**config.mk**
```make
export PLATFORM = ihp-sg13g2
export DESIGN_NAME = fold_scheduler
export DESIGN_NICKNAME = d
export VERILOG_FILES = /design/src/rtl/hdc_sched_pkg.sv /design/src/rtl/sat_counter.sv /design/src/rtl/fold_scheduler.sv
export SDC_FILE = /design/constraint.sdc
export NUM_CORES = 1
export LEC_CHECK = 0
export BUFFER_PORTS_ARGS = -buffer_cell sg13g2_buf_2
export CAP_MARGIN = 40
export CORE_AREA = 20 20 83 86
export CTS_CLUSTER_DIAMETER = 80
export DETAILED_ROUTE_END_ITERATION = 7
export DIE_AREA = 0 0 103 106
export HOLD_SLACK_MARGIN = 0.05
export PLACE_DENSITY = 0.49
export SLEW_MARGIN = 20
export SYNTH_ARGS = -nofsm -noshare
export SYNTH_HDL_FRONTEND = slang
export SYNTH_SLANG_ARGS = --single-unit
```
**constraint.sdc**
```tcl
create_clock -name clk -period 1.01 [get_ports clk]
set_clock_uncertainty 0.2 [all_clocks]
set_input_delay 0.101 -clock clk [delete_from_list [all_inputs] [get_ports clk]]
set_output_delay 0.101 -clock clk [all_outputs]
set_load 0.02 [all_outputs]
```
**src/rtl/hdc_sched_pkg.sv**
```systemverilog
// rtl/hdc_sched_pkg.sv - shared scheduler types, perf counter width and default sizing
package hdc_sched_pkg;

    typedef enum logic [1:0] {
        ST_IDLE     = 2'd0,
        ST_RUN      = 2'd1,
        ST_WAIT_ACK = 2'd2,
        ST_DONE     = 2'd3
    } fold_sched_state_t;

    localparam int PERF_CNT_WIDTH = 16;

    // Default channel geometry used when the integrator does not override it
    localparam int TOTAL_NUM_CHANNEL     = 4;
    localparam int MAX_NUM_CHANNEL_WIDTH = 2;

    function automatic int ceil_log2(input int value);
        return (value <= 2) ? 1 : $clog2(value);
    endfunction

endpackage

```
**src/rtl/sat_counter.sv**
```systemverilog
// rtl/sat_counter.sv - saturating up-counter with synchronous clear
module sat_counter #(
    parameter int WIDTH = 16
) (
    input  logic             clk,
    input  logic             rst,
    input  logic             clear,
    input  logic             inc,
    output logic [WIDTH-1:0] count
);

    localparam logic [WIDTH-1:0] ONE = {{(WIDTH-1){1'b0}}, 1'b1};

    // A clear and an increment in the same cycle restart the count at one
    always_ff @(posedge clk) begin
        if (!rst) begin
            count <= '0;
        end else if (clear) begin
            count <= inc ? ONE : '0;
        end else if (inc && (count != {WIDTH{1'b1}})) begin
            count <= count + ONE;
        end
    end

endmodule

```
**src/rtl/fold_scheduler.sv**
```systemverilog
// rtl/fold_scheduler.sv - fold/channel beat sequencer; FOLD_SCHED_PERF_EN adds cycle/stall counters
module fold_scheduler
    import hdc_sched_pkg::*;
#(
    parameter int NUM_FOLDS       = 8,
    parameter int NUM_FOLDS_WIDTH = ceil_log2(8),
    parameter int NUM_CHANNEL     = TOTAL_NUM_CHANNEL,
    parameter int CHAN_WIDTH      = MAX_NUM_CHANNEL_WIDTH
) (
    input  logic                       clk,
    input  logic                       rst,
    input  logic                       start_valid,
    output logic                       start_ready,
    output logic                       beat_valid,
    input  logic                       beat_ready,
    output logic [NUM_FOLDS_WIDTH-1:0] fold_idx,
    output logic [CHAN_WIDTH-1:0]      chan_idx,
    output logic                       first_chan,
    output logic                       last_chan,
    input  logic                       fold_ack,
    output logic                       done,
    output logic                       busy
`ifdef FOLD_SCHED_PERF_EN
    ,
    output logic [PERF_CNT_WIDTH-1:0]  cycle_count,
    output logic [PERF_CNT_WIDTH-1:0]  stall_count
`endif
);

    localparam logic [NUM_FOLDS_WIDTH-1:0] LAST_FOLD = NUM_FOLDS_WIDTH'(NUM_FOLDS - 1);
    localparam logic [CHAN_WIDTH-1:0]      LAST_CHAN = CHAN_WIDTH'(NUM_CHANNEL - 1);
    localparam logic [NUM_FOLDS_WIDTH-1:0] FOLD_ONE  = {{(NUM_FOLDS_WIDTH-1){1'b0}}, 1'b1};
    localparam logic [CHAN_WIDTH-1:0]      CHAN_ONE  = {{(CHAN_WIDTH-1){1'b0}}, 1'b1};

    fold_sched_state_t              state;
    logic [NUM_FOLDS_WIDTH-1:0]     fold_cnt;
    logic [CHAN_WIDTH-1:0]          chan_cnt;

    always_ff @(posedge clk) begin
        if (!rst) begin
            state    <= ST_IDLE;
            fold_cnt <= '0;
            chan_cnt <= '0;
        end else begin
            case (state)
                ST_IDLE: begin
                    if (start_valid) begin
                        state    <= ST_RUN;
                        fold_cnt <= '0;
                        chan_cnt <= '0;
                    end
                end
                ST_RUN: begin
                    if (beat_ready) begin
                        if (chan_cnt == LAST_CHAN) begin
                            state <= ST_WAIT_ACK;
                        end else begin
                            chan_cnt <= chan_cnt + CHAN_ONE;
                        end
                    end
                end
                // fold_ack only matters here; acks seen in RUN are dropped
                ST_WAIT_ACK: begin
                    if (fold_ack) begin
                        if (fold_cnt == LAST_FOLD) begin
                            state <= ST_DONE;
                        end else begin
                            state    <= ST_RUN;
                            fold_cnt <= fold_cnt + FOLD_ONE;
                            chan_cnt <= '0;
                        end
                    end
                end
                ST_DONE: begin
                    state    <= ST_IDLE;
                    fold_cnt <= '0;
                    chan_cnt <= '0;
                end
                default: begin
                    state    <= ST_IDLE;
                    fold_cnt <= '0;
                    chan_cnt <= '0;
                end
            endcase
        end
    end

    // Moore decode: every output depends only on registered state
    assign start_ready = (state == ST_IDLE);
    assign beat_valid  = (state == ST_RUN);
    assign done        = (state == ST_DONE);
    assign busy        = (state != ST_IDLE);
    assign fold_idx    = fold_cnt;
    assign chan_idx    = chan_cnt;
    assign first_chan  = beat_valid && (chan_cnt == '0);
    assign last_chan   = beat_valid && (chan_cnt == LAST_CHAN);

`ifdef FOLD_SCHED_PERF_EN
    logic start_accept;
    assign start_accept = (state == ST_IDLE) && start_valid;

    // The accepting cycle counts as the first cycle of the sample
    sat_counter #(
        .WIDTH (PERF_CNT_WIDTH)
    ) u_cycle_cnt (
        .clk   (clk),
        .rst   (rst),
        .clear (start_accept),
        .inc   (busy || start_accept),
        .count (cycle_count)
    );

    sat_counter #(
        .WIDTH (PERF_CNT_WIDTH)
    ) u_stall_cnt (
        .clk   (clk),
        .rst   (rst),
        .clear (start_accept),
        .inc   (beat_valid && !beat_ready),
        .count (stall_count)
    );
`endif

endmodule

```
==> flow_summary.yaml, run 1 <==
detailed_routing:
  metal4_length_um: 10
  drc: 0
  dr.pass1.iters: 4
  wl_um: 2010
  wl_metal2_um: 852
  dr_wl_metal3_um: 1140
  vias: 530
  vias_per_cell: 5.30
  drt-wirelength-per-cell_um: 20.1
  top_layer_used: "Metal4"
  drt.antenna.violating_nets: 0
  drt-initial-drc-count: 26
placed_design:
  port_buffers: 15
  dpl_cell_area_mm2: 0.00105
  pre_cts_ws_ns: -0.0346
  gp_congestion: 0.548
  dp_hpwl_um: 1570
global_routing:
  grt_pass1_wl_um: 3110
  grt.overflow.total: 0
  grt_max_degree: 9
  grt_pass1_vias: 546
  grtUsageTotal: 0.0267
  antenna_found_initial: 0
synth:
  synth_seq_cells: 7
  synthTopCellsByArea: "dfrbpq_1 (43%), nand4_1 (8.3%), a21oi_1 (5.7%), nand3_1 (5.7%), inv_1 (5.5%)"
  syn_area_um2: 791
  yosysSeqAreaShare: 0.433
  ys_warn_count: 1
  synth.distinct_cells: 18
  synthCells: 56
  synth_top_cell_area_share: 0.433
  postSynthAreaPerCell_um2: 14.1
  yosys.area.top_type: "dfrbpq_1"
sta:
  period_needed_ns: 1.03
  finalHoldViolations: 5
  period_share: 1.02
  setup_slack_ns: -0.0170
  fmax_mhz: 974
  hold_slack_ns: -0.0577
  setup_viol: 4
  rsz0062_at_grt: "yes"
  tightestPinTransition_ns: 0.152
  maxSlewHeadroom: 0.939
  slew_viol_final: 0
  drv_fanout: 0
final_layout:
  antenna_cells: 0
  layout-drive-gt1-share: 0.380
  final_common_cell: "buf_2"
  fin_nets: 106
  mostFrequentLayoutCells: "buf_2 (17), buf_1 (13), tiehi (7)"
  area_growth_pct: 62.8
  design_area_mm2: 0.00129
run_status:
  outcome: "finished with violations"
  violations: "hold timing, setup timing"
critical_path:
  ff2ff_path_depth: 5
  crit_path_end_kind: "primary output"
  rrSetupSlack_ns: 0
  r2r_end: "fold_idx[0]"
  worst-path-max-fanout: 8
  start_kind: "flip-flop"
  critPathSlowestCell: "dfrbpq_2"
  r2r_start: "state[1]"
  critPathRequiredTime_ns: 0.71
  critPathTopFamily: "buffers and inverters"
  cp.arrival_ns: 0.73
  startpoint: "state[1]"
  slowest_delay_ns: 0.21
  crit_cells: 5
  path_buf_inv: 4
  crit_chain: "buf_8 -> nor2_2 -> buf_2 -> inv_2 -> buf_8"
  crit_path_frequent_cell: "buf_8"
  worstSetupPathType: "reg2out"
  crit_end: "busy"
die:
  die_h_um: 106
  std_cell_rows: 16
  core_mm2: 0.00377
  die_w_um: 103
  dieArea_mm2: 0.0109
  start_util: 0.210
  tap_cells: 0
  io_pins: 16
power_and_ir_drop:
  power_frac_comb: 0.148
  intPower_uw: 489
  p_clk_frac: 0.218
  power.leakage_nw: 161
  swShare: 0.198
  p_sw_uw: 121
  power.sequential.fraction: 0.634
  peakVddDrop_v: 0.00250
  power_density_mw_per_mm2: 473
flow_run:
  drv_cap: 0
cts:
  cts_max_path_buffers: 2
  cts_root_buf: "buf_2"
  cts_tree: "done"
  htreeDepth: 1
  cts_made_buffers: 3
  clk_pin_slew_ns: 0.06
  clock_latency_ns: 0.16
  cts_sinks: 7
  ctsHoldBuffers: 3
hold_path:
  hold_class: "in2reg"
  holdPathStages: 3
-- registers in the layout, indices dropped and copies added (netlist names) --
register  cells
fold_idx      3
state         2
chan_idx      2
-- power by group through the flow --
stage | Clock, mW | Sequential (mW) | Combinational, mW
after floorplan | 0 | 0.390 | 0.0307
after global placement | 0 | 0.389 | 0.0625
final | 0.133 | 0.387 | 0.0901
after detailed placement | 0 | 0.389 | 0.0623
after CTS | 0.138 | 0.386 | 0.0794
after global routing | 0.148 | 0.387 | 0.0969
-- cell type report --
class                           instances  area, um2
Inverter                                8       52.6
Sequential cell                         7        350
Clock buffer                            3       27.2
Multi-Input combinational cell         39        414
Clock inverter                          1       5.44
Tie cell                                7       50.8
Fill cell                             261       2490
Timing Repair Buffer                   35        388
-- cell families (layout without fill, tap and decap cells) --
kind of cell | after synthesis | in the layout | share of synthesized area
buffers and inverters | 9 | 47 | 0.0849
AO/OA/AOI/OAI | 10 | 10 | 0.126
flip-flops | 7 | 7 | 0.433
AND/OR/NAND/NOR | 29 | 29 | 0.346
other | 1 | 7 | 0.00917
-- synthesized netlist by cell type (all sizes together) --
cell type	count
o21ai	3
inv	8
tiehi	1
a21o	1
nor2b	1
buf	1
nor3	1
nand2b	2
nand3	5
nand2	4
a21oi	6
nand4	6
and3	2
dfrbpq	7
or2	2
nor4	2
nor2	4
-- worst min-delay path by stage --
stage,from,end
final,rst,state[1]
after global routing,rst,state[1]
after floorplan,rst,state[1]
after global placement,rst,chan_idx[0]
after detailed placement,fold_ack,fold_idx[0]
after CTS,rst,state[1]
-- per-layer routing --
metal | track usage | vias to the layer above
Metal1 | - | 282
Metal5 | 0 | -
Metal3 | 0.0546 | 5
Metal4 | 0 | 0
Metal2 | 0.0510 | 243
-- worst min-delay path: stages --
cell and delay [ns]:
buf_2 0.10, nand2_1 0.05, nor2_1 0.03
-- what timing repair did --
item                                    CTS  global route
endpoints found under the hold margin     7             6
endpoints found under the setup margin   10            11
pin swaps                                 7             3
resized for setup                        16             7
cloned                                    0             0
setup buffers                             3             2
-- per-stage QoR --
stage               power (mW)   util  cells  setup TNS, ns
floorplan                0.421      -     62              0
global placement         0.452  0.277     89        -0.0374
detailed placement       0.452  0.277     89        -0.0534
CTS                      0.604  0.325     99        -0.0649
global route             0.632  0.341    100         -0.503
finish                   0.610  0.341    100        -0.0480
No activity file was read; power rests on OpenSTA's default activity.
==> run 2, diff against run 1 <==
--- a/config.mk
+++ b/config.mk
@@ -8,6 +8,7 @@
 export BUFFER_PORTS_ARGS = -buffer_cell sg13g2_buf_2
 export CAP_MARGIN = 40
 export CORE_AREA = 20 20 83 86
+export CTS_BUF_LIST = sg13g2_buf_8
 export CTS_CLUSTER_DIAMETER = 80
 export DETAILED_ROUTE_END_ITERATION = 7
 export DIE_AREA = 0 0 103 106
==> run 2 against run 1 <==
  * The flow finishes with violations (setup timing)
  * Critical path depth is 1 lower
  * Sequential power hardly changed
  * Worst hold slack better by 0.058 ns
  * Largest cell class unchanged
  * Clock-buffer cell count stayed put
  * Register-to-register slack hardly changed
  * Design area is 1.3% higher
  * Final cell count is 1.0% higher
  * Worst setup slack better by 0.0073 ns
  * Critical path type is now in2reg
  * Maximum frequency is 0.71% higher
  * Critical endpoint is now fold_idx[0]
==> flow_summary.yaml, run 2 (synthesis gave the netlist of run 1 again) <==
run_status:
  outcome: "finished with violations"
  violations: "setup timing"
detailed_routing:
  metal4_length_um: 23
  vias_per_cell: 5.16
  drc: 0
  drt.antenna.violating_nets: 0
  vias: 521
  dr_wl_metal3_um: 1100
  wl_um: 2040
  dr.pass1.iters: 4
  wl_metal2_um: 910
  drt-wirelength-per-cell_um: 20.1
  drt-initial-drc-count: 27
cts:
  clk_pin_slew_ns: 0.02
  cts_root_buf: "buf_8"
  cts_tree: "done"
  cts_sinks: 7
  htreeDepth: 1
  cts_max_path_buffers: 2
  cts_made_buffers: 3
  clock_latency_ns: 0.12
critical_path:
  critPathRequiredTime_ns: 0.80
  start_kind: "input pin"
  cp.arrival_ns: 0.81
  worst-path-max-fanout: 5
  worstSetupPathType: "in2reg"
  crit_path_end_kind: "flip-flop"
final_layout:
  antenna_cells: 0
  largest_reg_flops: 3
  area_growth_pct: 64.9
  layout-drive-gt1-share: 0.347
  mostFrequentLayoutCells: "buf_2 (16), buf_1 (13), inv_1 (8)"
  fin_nets: 107
  final-instance-count-excl-fill: 101
  final_common_cell: "buf_2"
  post-route-util: 0.346
global_routing:
  top_usage_layer: "Metal3"
  grt.overflow.total: 0
  grtUsageTotal: 0.0269
  grt_pass1_vias: 542
  grtUsagemetal2: 0.0529
  grt_max_degree: 9
  grtUsagemetal3: 0.0540
  antenna_found_initial: 0
  grt_pass1_wl_um: 3050
  gr-usage-metal4: 0
sta:
  period_needed_ns: 1.02
  drv_fanout: 0
  hold_slack_ns: 0.000622
  finalHoldViolations: 0
  slew_viol_final: 0
  setup_viol: 2
  fmax_mhz: 981
  tightestPinTransition_ns: 0.153
  period_share: 1.01
  rsz0062_at_grt: "yes"
  maxSlewHeadroom: 0.939
  setup_slack_ns: -0.00970
die:
  start_util: 0.210
  tap_cells: 0
  dieArea_mm2: 0.0109
  io_pins: 16
  std_cell_rows: 16
  die_h_um: 106
  die_w_um: 103
  core_mm2: 0.00377
placed_design:
  gp_congestion: 0.548
  dpl.cell_count: 89
  port_buffers: 15
  dp_hpwl_um: 1570
power_and_ir_drop:
  power.leakage_nw: 161
  power_uw: 777
  power_density_mw_per_mm2: 595
  peakVddDrop_v: 0.00135
hold_path:
  hold_class: "in2reg"
flow_run:
  drv_cap: 0
-- run 2: worst paths after layout --
kind / endpoint / depth (start not counted) / slack [ns] / from
worst max-delay path: fold_idx[0] / 4 / -0.01 / rst
worst min-delay path: chan_idx[1] / 3 / 0.0006 / rst
worst max register to register: fold_idx[0] / 5 / -0.01 / state[1]
worst min register to register: chan_idx[1] / 2 / 0.16 / chan_idx[0]
-- run 2: final cells by class --
class	count	area [um2]
clock buffers	3	70.8
tie cells	7	50.8
clock inverters	1	5.44
flip-flops and latches	7	350
inverters	8	45.4
multi-input cells	39	414
fillers	260	2470
repair buffers	36	368
-- run 2: power breakdown --
group | switching, mW | internal [mW]
clock | 0.0871 | 0.221
combinational | 0.0412 | 0.0376
sequential | 0.00554 | 0.384
total | 0.134 | 0.643
-- run 2: per-stage QoR --
stage	TNS [ns]	cell area [um2]	setup WS (ns)
2_1_floorplan	0	838	0.00873
3_3_place_gp	-0.0374	1050	-0.0225
3_5_place_dp	-0.0534	1050	-0.0346
4_1_cts	0	1220	0.00141
5_1_grt	-0.304	1300	-0.0685
6_report	-0.0176	1300	-0.00970
-- run 2: layer usage --
| metal | up-vias | part of all wire |
|---|---|---|
| Metal5 | - | 0 |
| Metal3 | 6 | 0.54 |
| Metal2 | 230 | 0.45 |
| Metal4 | 0 | 0.011 |
| Metal1 | 285 | - |
-- run 2: timing repair --
item,in CTS,in global routing
setup endpoints to repair,6,10
gates resized for setup,9,7
setup buffers,2,1
hold buffers,3,2
pin swaps,3,9
hold endpoints to repair,7,5
-- run 2: worst max-delay path: stages --
cell,delay (ns)
buf_2,0.07
dlygate4sd3_1,0.45
nand4_1,0.13
o21ai_1,0.05
